`src/rtl/cpu_types_pkg.sv`:
```
// cpu_types_pkg
// Types and constants shared by the fetch stage, the hazard unit and the
// pipeline latches.
//   pipe_state_t  : pipeline latch control (STALL, ENABLE, NOP, FLUSH)
//   fetch_state_t : fetch-stage run state (FETCH, HALTED)
//   NOP_INSTR     : word presented by an empty fetch buffer
//   wordAlign     : clears the two byte-offset bits of an address
package cpu_types_pkg;

    typedef enum logic [1:0] {
        STALL  = 2'b00,
        ENABLE = 2'b01,
        NOP    = 2'b10,
        FLUSH  = 2'b11
    } pipe_state_t;

    typedef enum logic {
        FETCH  = 1'b0,
        HALTED = 1'b1
    } fetch_state_t;

    localparam logic [31:0] NOP_INSTR  = 32'h0000_0000;
    localparam logic [31:0] WORD_BYTES = 32'd4;

    // Instruction addresses are word aligned, so the low two bits are dropped.
    function automatic logic [31:0] wordAlign(input logic [31:0] addr);
        return {addr[31:2], 2'b00};
    endfunction

endpackage

```
`src/rtl/fetch_buffer.sv`:
```
// fetch_buffer
// Single-entry holding register for one fetched instruction and its PC+4.
// Ports:
//   CLK, RST      : clock, asynchronous active-high reset
//   i_fill        : load i_instr/i_pc4 and mark the entry valid
//   i_drain       : entry consumed or flushed; empty the buffer
//   i_invalidate  : redirect; empty the buffer regardless of fill/drain
//   i_instr/i_pc4 : data loaded on a fill
//   o_instr/o_pc4 : buffered data (o_instr is NOP_WORD while empty)
//   o_valid       : buffer holds a real instruction
module fetch_buffer
    import cpu_types_pkg::*;
#(
    parameter logic [31:0] NOP_WORD = NOP_INSTR
) (
    input  logic        CLK,
    input  logic        RST,
    input  logic        i_fill,
    input  logic        i_drain,
    input  logic        i_invalidate,
    input  logic [31:0] i_instr,
    input  logic [31:0] i_pc4,
    output logic [31:0] o_instr,
    output logic [31:0] o_pc4,
    output logic        o_valid
);

    logic [31:0] r_instr;
    logic [31:0] r_pc4;
    logic        r_valid;

    // Invalidate beats fill so a word arriving in a redirect cycle is dropped.
    // Fill beats drain: a fill alongside a drain is the back-to-back case, and
    // a fill alongside a flush can only happen while the buffer is already empty.
    always_ff @(posedge CLK or posedge RST) begin
        if (RST) begin
            r_valid <= 1'b0;
            r_instr <= NOP_WORD;
            r_pc4   <= 32'h0000_0000;
        end else if (i_invalidate) begin
            r_valid <= 1'b0;
            r_instr <= NOP_WORD;
        end else if (i_fill) begin
            r_valid <= 1'b1;
            r_instr <= i_instr;
            r_pc4   <= i_pc4;
        end else if (i_drain) begin
            r_valid <= 1'b0;
            r_instr <= NOP_WORD;
        end
    end

    assign o_instr = r_instr;
    assign o_pc4   = r_pc4;
    assign o_valid = r_valid;

endmodule

```
`src/rtl/fetch_unit.sv`:
```
// fetch_unit
// Instruction-fetch stage: owns the PC, issues imem reads, buffers one
// fetched word with its PC+4, applies redirects and freezes on halt.
// Ports:
//   CLK, RST                 : clock, asynchronous active-high reset
//   ihit, imemload           : imem read completion and returned word
//   imemREN, imemaddr        : imem read request and address (the PC)
//   fd_state                 : fetch-decode latch control (pipe_state_t)
//   redirect_en, redirect_pc : taken branch/jump and its target
//   halt                     : stop fetching permanently (until reset)
//   instr_fet, pc4_fet       : buffered instruction and its PC+4
//   fet_valid                : buffer holds a real instruction
module fetch_unit
    import cpu_types_pkg::*;
#(
    parameter logic [31:0] PC_INIT  = 32'h0000_0000,
    parameter logic [31:0] NOP_WORD = NOP_INSTR
) (
    input  logic        CLK,
    input  logic        RST,
    input  logic        ihit,
    input  logic [31:0] imemload,
    output logic        imemREN,
    output logic [31:0] imemaddr,
    input  logic [1:0]  fd_state,
    input  logic        redirect_en,
    input  logic [31:0] redirect_pc,
    input  logic        halt,
    output logic [31:0] instr_fet,
    output logic [31:0] pc4_fet,
    output logic        fet_valid
);

    fetch_state_t r_state;
    fetch_state_t w_nextState;
    pipe_state_t  w_fdState;
    logic [31:0]  r_pc;
    logic [31:0]  w_pcPlus4;
    logic         w_consume;
    logic         w_readEn;
    logic         w_takeRedirect;
    logic         w_fill;
    logic         w_drain;

    assign w_fdState = pipe_state_t'(fd_state);
    assign w_pcPlus4 = r_pc + WORD_BYTES;
    assign w_consume = fet_valid & (w_fdState == ENABLE);
    assign w_fill    = w_readEn & ihit;
    assign w_drain   = w_consume | (w_fdState == FLUSH);

    // Run-state register; HALTED is only left through reset.
    always_ff @(posedge CLK or posedge RST) begin
        if (RST) begin
            r_state <= FETCH;
        end else begin
            r_state <= w_nextState;
        end
    end

    // Halt wins over redirect. A read is only requested when the buffer is
    // free or is being emptied this cycle, so a stalled full buffer never
    // loses a returning word.
    always_comb begin
        w_nextState    = r_state;
        w_readEn       = 1'b0;
        w_takeRedirect = 1'b0;
        case (r_state)
            FETCH: begin
                if (halt) begin
                    w_nextState = HALTED;
                end else begin
                    w_takeRedirect = redirect_en;
                    w_readEn       = ~redirect_en & (~fet_valid | w_consume);
                end
            end
            HALTED: begin
                w_nextState = HALTED;
            end
        endcase
    end

    // PC register. A redirect replaces the PC and makes any same-cycle ihit
    // irrelevant; a completed read advances it by one word (wrapping mod 2^32).
    always_ff @(posedge CLK or posedge RST) begin
        if (RST) begin
            r_pc <= wordAlign(PC_INIT);
        end else if (w_takeRedirect) begin
            r_pc <= wordAlign(redirect_pc);
        end else if (w_fill) begin
            r_pc <= w_pcPlus4;
        end
    end

    assign imemREN  = w_readEn & ~RST;
    assign imemaddr = r_pc;

    fetch_buffer #(
        .NOP_WORD (NOP_WORD)
    ) u_buffer (
        .CLK          (CLK),
        .RST          (RST),
        .i_fill       (w_fill),
        .i_drain      (w_drain),
        .i_invalidate (w_takeRedirect),
        .i_instr      (imemload),
        .i_pc4        (w_pcPlus4),
        .o_instr      (instr_fet),
        .o_pc4        (pc4_fet),
        .o_valid      (fet_valid)
    );

endmodule
```
`config.mk`:
```
export PLATFORM = asap7
export DESIGN_NAME = fetch_unit
export DESIGN_NICKNAME = d
export VERILOG_FILES = /design/src/rtl/cpu_types_pkg.sv /design/src/rtl/fetch_buffer.sv /design/src/rtl/fetch_unit.sv
export SDC_FILE = /design/constraint.sdc
export NUM_CORES = 1
export LEC_CHECK = 0
export BUFFER_PORTS_ARGS = -buffer_cell BUFx2_ASAP7_75t_R
export CAP_MARGIN = 20
export CORE_ASPECT_RATIO = 0.6
export CORE_UTILIZATION = 30
export CORNER = WC
export DETAILED_ROUTE_END_ITERATION = 7
export SKIP_CTS_REPAIR_TIMING = 1
export SYNTH_ARGS = -nofsm -noshare
export SYNTH_HDL_FRONTEND = slang
export SYNTH_SLANG_ARGS = --single-unit
```
`constraint.sdc`:
```
# times in ps, capacitances in fF
create_clock -name CLK -period 930 [get_ports CLK]
set_clock_uncertainty 15 [all_clocks]
set_input_delay 139.5 -clock CLK [delete_from_list [all_inputs] [get_ports CLK]]
set_output_delay 139.5 -clock CLK [all_outputs]
set_load 2 [all_outputs]
```
## Word-level counts from Yosys, hierarchy flattened

Index checks and enable logic that the tools add are counted.

- Bits in registers: 98
- Output and inout port bits: 98
- Logic and storage cells: 36

- Bitwise logic cells: 11
- Add/subtract/negate cells: 1
- Multiplexer cells: 14
- Reduce and logical (&&, ||, !) cells: 3
- Equal/unequal tests: 2

Operators by type and width:

| operator | count |
|---|---|
| $mux W32 | 5 |
| $add A32 B3 Y32 const B | 1 |
| $mux W1 | 8 |
| $not A1 Y1 | 5 |
| $and A1 B1 Y1 | 4 |
| $reduce_bool A3 Y1 | 1 |
| $eq A2 B1 Y1 const B | 1 |
| $eq A2 B2 Y1 const B | 1 |
| $or A1 B1 Y1 | 2 |
| $pmux W1 S2 | 1 |
| $reduce_and A2 Y1 | 1 |
| $reduce_bool A2 Y1 | 1 |

## Depth between registers and ports, before layout

Gate-level depths: netlist of the first run.

- Word-level depth: 9
- Gate-level depth with buffers: 8

## By module

A second synthesis of the first run with hierarchy kept.

- Cell total of the unflattened synthesis: 599
- Area total of the unflattened synthesis: 82.042 µm²

By module, submodules not included:

| module | area an instance (µm²) | sequential area each (µm²) | cells each | instances |
|---|---|---|---|---|
| fetch_buffer | 45.825 | 24.640 | 318 | 1 |
| fetch_unit | 36.217 | 11.751 | 281 | 1 |

## Worst setup path before layout of the first run

OpenSTA, ideal clock, no wires.

- Kind: input-to-output
- From: input port RST
- To: output port imemREN
- Path slack: 35.6 ps
- Stages: 2
- Arrival time: 739.9 ps
- Data required time: 775.5 ps
- Cells stage by stage: INVx1 > AND3x1

- Word-level cells in the longest chain between the ends: 2

RTL lines:

| what | line | source |
|---|---|---|
| from (decl) | fetch_unit.sv:20 | `input logic RST,` |
| $not A1 Y1 | fetch_unit.sv:94 | `assign imemREN = w_readEn & ~RST;` |
| $and A1 B1 Y1 | fetch_unit.sv:94 |  |
| to (decl) | fetch_unit.sv:23 | `output logic imemREN,` |

Every way passes these cells.

## Final worst setup path of the first run

- From: register r_pc[2] (netlist: imemaddr[2])
- To: register r_pc[31] (netlist: imemaddr[31])

- Word-level cells in the longest chain between the ends: 3

RTL lines:

| what | line | source |
|---|---|---|
| from (decl) | fetch_unit.sv:37 | `logic [31:0] r_pc;` |
| from (signal assigned) | fetch_unit.sv:86 | `r_pc <= wordAlign(PC_INIT);` |
| from (signal assigned) | fetch_unit.sv:88 | `r_pc <= wordAlign(redirect_pc);` |
| from (signal assigned) | fetch_unit.sv:90 | `r_pc <= w_pcPlus4;` |
| $add A32 B3 Y32 | fetch_unit.sv:46 | `assign w_pcPlus4 = r_pc + WORD_BYTES;` |
| $mux W32 | fetch_unit.sv:89 | `end else if (w_fill) begin` |
| $mux W32 | fetch_unit.sv:87 | `end else if (w_takeRedirect) begin` |

Every way passes these cells. The select of a mux whose other input is x is not followed.
A chain may end at the register's enable or synchronous reset.

==> results of run 1 <==
-- layout by cell type (no fill, tap or decap), drive strengths merged, types with 2 or more instances in the layout --
cell type | netlist | final
AO32 | 43 | 43
AND2 | 21 | 21
NOR3 | 2 | 2
TIELO | 1 | 4
OR5 | 4 | 4
OR3 | 16 | 16
NOR2 | 8 | 8
OR4 | 8 | 8
AO21 | 59 | 59
BUF | 70 | 185
NAND2 | 8 | 8
AOI21 | 2 | 2
TIEHI | 1 | 94
AO221 | 7 | 7
AO222 | 2 | 2
XNOR2 | 13 | 13
INV | 103 | 104
OR2 | 10 | 10
DFFASRHQN | 94 | 94
AO22 | 12 | 12
AND3 | 18 | 18
OAI21 | 7 | 7
OA21 | 4 | 4
-- cells by family after synthesis --
logic type,count (synthesis)
buf+inv,173
compound gates,139
flops,94
other cells,2
xor+xnor,13
simple gates,95
-- layer usage --
metal | share of wire (%) | wire length [µm] | GRT usage [%]
M2 | 43 | 771 | 17.8
M3 | 39 | 688 | 10.8
M4 | 13 | 223 | 4.20
M5 | 5.5 | 98 | 2.75
M6 | 0 | 0 | 0
M7 | 0 | 0 | 0
-- final timing paths --
kind                                                     from                               end  slack [ps]  depth (start not counted)
worst max-delay path                  imemaddr[2]$_DFFE_PP0P_          imemaddr[31]$_DFFE_PP0P_         335                          6
worst min-delay path                             imemload[11]  u_buffer.o_instr[11]$_DFFE_PP0P_          47                          2
worst max register to register        imemaddr[2]$_DFFE_PP0P_          imemaddr[31]$_DFFE_PP0P_         335                          6
worst min register to register  u_buffer.o_pc4[3]$_DFFE_PP0P_     u_buffer.o_pc4[3]$_DFFE_PP0P_          68                          1
max in group asynchronous                                 RST    u_buffer.o_pc4[15]$_DFFE_PP0P_         652                          3
min in group asynchronous                                 RST   u_buffer.o_instr[6]$_DFFE_PP0P_          50                          2
-- registers in the layout, indices dropped and copies added, names as in the netlist --
signal	count
u_buffer.o_pc4	30
imemaddr	30
u_buffer.o_valid	1
u_buffer.o_instr	32
r_state	1
-- stage by stage --
step | setup slack, ps | hold slack (ps) | util (%) | std cells
after floorplan | 35.6 | 65.5 | - | 612
after global placement | 311 | 69.7 | 36.2 | 801
after detailed placement | 313 | 69.1 | 36.2 | 801
after CTS | 336 | 42.3 | 36.8 | 816
after global routing | 311 | 36.6 | 36.8 | 816
final | 335 | 47.2 | 36.8 | 816
-- power by group --
group / total [mW] / switching, mW / internal [mW]
sequential: 0.0508 / 0.0000293 / 0.0506
combinational: 0.00989 / 0.00589 / 0.00320
clock: 0.0502 / 0.0301 / 0.0201
-- area by class of cell --
class                           instances  area (µm²)
Clock buffer                           14        1.39
Clock inverter                          1      0.0729
Fill cell                            1222         149
Inverter                              103        4.55
Multi-Input combinational cell        247        25.9
Sequential cell                        94        35.6
Tap cell                               88        2.57
Tie cell                               98        4.29
Timing Repair Buffer                  171        12.5
==> flow_summary.toml, run 1 <==
[worst_setup_path]
crit_buf_inv = 1
setup.worst_path.class = "register to register"
critical_path.cell_chain = "OR4x1 -> OR3x1 -> BUFx2 -> OR5x1 -> XNOR2x1 -> AO21x1"
cp.required_ps = 984
critPathMaxStageDelay_ps = 127
crit_slowest_cell = "DFFASRHQNx1"
arrival_ps = 648
cp_max_fo = 28
end_kind = "register"
crit_family = "simple AND/OR/NAND/NOR gates"
cp-start-kind = "register"

[cells_and_area]
areaGrowthSynthToFinish_pct = 21.4
drive_above_1_share_pct = 32.0
design_area_um2 = 87.0
n_antenna_cell = 0
layout.nets = 795

[grt]
grt_max_degree = 70
grt_overflow = 0
grt_pass1_wl_um = 2700
first_global_vias = 4933
grt.total_usage_pct = 7.12

[floorplan]
fp.dieW_um = 21.9
rows = 44
initial_core_util_pct = 30.3
die_y_um = 14.0
core_um2 = 236
ios = 169
dieArea_um2 = 307

[timing]
tightest_slew_ps = 227
fmax_ghz = 1.68
setup_viol = 0
maxSlewViolCount = 0
rsz0062_at_grt = "no"
max-slew-margin-rel_pct = 29.0
setup_tns_ps = 0
hold_viol = 0
timing.final.crit_period_ps = 595
period_share_pct = 63.9

[clock_tree]
cts-root-buf = "BUFx4"
clockBufferDepth = 2
cts_sinks = 94
clkLatencyLatePin_ps = 98
clkTransAtPathRegs_ps = 43
cts_tree = "built"
cts_htree_levels = 3
numCtsBuffers = 9

[placement]
dpl.hpwl_um = 1290
numPortBuffers = 162
placed_area_um2 = 85.5
gp_congestion = 0.548

[drt]
drc_errors = 0
first_pass_iters = 4
via_count = 5539
avgViaCountPerCell = 6.79
drtIter0Drc = 107
drtAntennaViolNets = 0
drt-total-wl_um = 1780
wl_per_cell_um = 2.18

[synth]
synth_compound_area_share_pct = 21.0
seq_area_frac_synth_pct = 49.8
synthCells = 516
synth_commonest_cells = "103 x INVx1, 94 x DFFASRHQNx1, 66 x BUFx2"
synth_most_common_cell = "INVx1"
async_flop_share_pct = 100
synth_area_leaders = "DFFASRHQNx1 50%, AO21x1 7.2%, AO32x1 7.0%"
synthAdderAreaFrac_pct = 0
yosys.area_share.xor_xnor_pct = 3.05
syn_avg_cell_area_um2 = 0.139
yosys_warnings = 1
yosysTopAreaCellShare_pct = 49.8
synth_comb_area_leader = "compound AO/OA/AOI/OAI gates"
synth_top_area_cell = "DFFASRHQNx1"
synthFlopType = "DFFASRHQNx1"
ys_types = 30
synth-simple-area-share_pct = 12.1
ys_ff_latch = 94
netlist_area_um2 = 71.6

[worst_hold_path]
min_path_type = "primary input to register"

[job]
maxCapViolations = 0

[power]
power_mw = 0.111
ir_worst_vdd_uv = 517
powerDensity_nw_per_um2 = 1280
leakagePower_nw = 993

[status]
outcome = "completed"
Power figures use the tool's default switching activity.
==> run 2, diff against run 1 <==
Clock period 930 ps to 550 ps, I/O delays scaled along.
==> run 2 against run 1 <==
Effect of this change: sequential power increased by 69%; wire length increased by 3.9%; flip-flop and latch count unchanged; clock power increased by 93%; combinational power increased by 110%; total power increased by 83%; cell area increased by 5.5%; worst setup slack got worse by 280 ps; critical path type unchanged; largest power group is now the clock network.
==> flow_summary.toml, run 2 (synthesis gave the netlist of run 1 again) <==
[cells_and_area]
fin_util_pct = 38.9
layout.nets = 852
n_antenna_cell = 0
drive_above_1_share_pct = 37.0
largest_reg_flops = 32
areaGrowthSynthToFinish_pct = 28.1
final_cell_mix = "224 x BUFx2, 102 x INVx1, 94 x DFFASRHQNx1, 94 x TIEHIx1, 59 x AO21x1"
layout_commonest_cell = "BUFx2"

[floorplan]
die_y_um = 14.0
fp.dieW_um = 21.9
ios = 169
core_um2 = 236
initial_core_util_pct = 30.3
rows = 44
dieArea_um2 = 307

[power]
powerDensity_nw_per_um2 = 2210
leakagePower_nw = 1080
switching_share_pct = 31.6
switching_power_mw = 0.0642
combPwrFrac_pct = 10.1
power_frac_clock_pct = 47.7
internal_power_mw = 0.138
ir_worst_vdd_uv = 1390
power_mw = 0.203
p_seq_share_pct = 42.2

[drt]
drc_errors = 0
drtAntennaViolNets = 0
via_count = 5889
first_pass_iters = 4
drtIter0Drc = 177
avgViaCountPerCell = 6.74
drt-total-wl_um = 1850
wl_per_cell_um = 2.12

[timing]
max-slew-margin-rel_pct = 38.4
fmax_ghz = 2.02
setup_tns_ps = 0
setup_viol = 0
period_share_pct = 89.9
rsz0062_at_grt = "no"
hold_viol = 0
timing.final.crit_period_ps = 495
tightest_slew_ps = 197
maxSlewViolCount = 0

[grt]
first_global_vias = 4966
grt_pass1_wl_um = 2730
grt_overflow = 0
grt_max_degree = 79
grt.total_usage_pct = 7.26

[job]
maxCapViolations = 0

[status]
outcome = "completed"

[placement]
gp_congestion = 0.559
numPortBuffers = 162
dpl.hpwl_um = 1320

[worst_setup_path]
cp-start-kind = "register"
arrival_ps = 548
setup.worst_path.class = "register to register"
cp.required_ps = 604
cp_max_fo = 6
end_kind = "register"

[clock_tree]
clockBufferDepth = 2
cts_tree = "built"
numCtsBuffers = 9
cts_htree_levels = 3
cts-root-buf = "BUFx4"
clkLatencyLatePin_ps = 98
clkTransAtPathRegs_ps = 41
cts_sinks = 94

[worst_hold_path]
min_path_type = "primary input to async pin"
==> run 2: cell count changes in the layout (fill, tap and decap cells not counted), sizes merged <==
cell / before / now
INV: 104 / 105
BUF: 185 / 242
==> run 2: cell type report <==
cell class	count	area, µm²
Fill cell	1194	144
Sequential cell	94	35.6
Multi-Input combinational cell	247	25.9
Timing Repair Buffer	228	17.0
Inverter	103	4.55
Tie cell	98	4.29
Tap cell	88	2.57
Clock buffer	14	1.65
Clock inverter	2	0.146
==> run 2: final timing paths <==
check	start	to	slack, ps	depth (start not counted)
worst max-delay path	imemaddr[15]$_DFFE_PP0P_	imemaddr[31]$_DFFE_PP0P_	55	5
worst min-delay path	RST	u_buffer.o_instr[1]$_DFFE_PP0P_	9	3
worst max register to register	imemaddr[15]$_DFFE_PP0P_	imemaddr[31]$_DFFE_PP0P_	55	5
worst min register to register	r_state$_DFF_PP0_	r_state$_DFF_PP0_	78	1
max in group asynchronous	RST	u_buffer.o_pc4[2]$_DFFE_PP0P_	359	4
min in group CLK	redirect_pc[2]	imemaddr[2]$_DFFE_PP0P_	16	3
==> run 2: per-stage QoR <==
| step | cell area (µm²) | hold WS (ps) | std cells | setup slack [ps] |
|---|---|---|---|---|
| after floorplan | 75.8 | 65.5 | 612 | 40.5 |
| after global placement | 86.8 | 76.5 | 814 | 66.8 |
| after detailed placement | 86.8 | 76.1 | 814 | 64.4 |
| after CTS | 88.6 | -23.1 | 830 | 57.4 |
| after global routing | 91.8 | 0.728 | 874 | 42.5 |
| final | 91.8 | 9.45 | 874 | 55.3 |
==> run 2: layer usage <==
metal / GRT usage [%] / wire (µm) / vias up
M1: - / - / 2124
M2: 18.1 / 790 / 3245
M3: 11.2 / 739 / 414
M4: 4.32 / 230 / 106
M5: 2.58 / 89 / 0
M6: 0 / 0 / 0
M7: 0 / 0 / -
==> run 2: power groups by stage <==
stage	registers [mW]	logic [mW]	clock network, mW
floorplan	0.0887	0.00846	0
global placement	0.0887	0.0162	0
detailed placement	0.0887	0.0162	0
CTS	0.0857	0.0162	0.0998
global route	0.0856	0.0219	0.104
finish	0.0857	0.0205	0.0968
==> run 2: critical path: stages, from the launching register on <==
cell         delay (ps)
DFFASRHQNx1         116
OR4x1                88
OR4x1                94
OR5x1                91
XNOR2x1              27
AO21x1               32
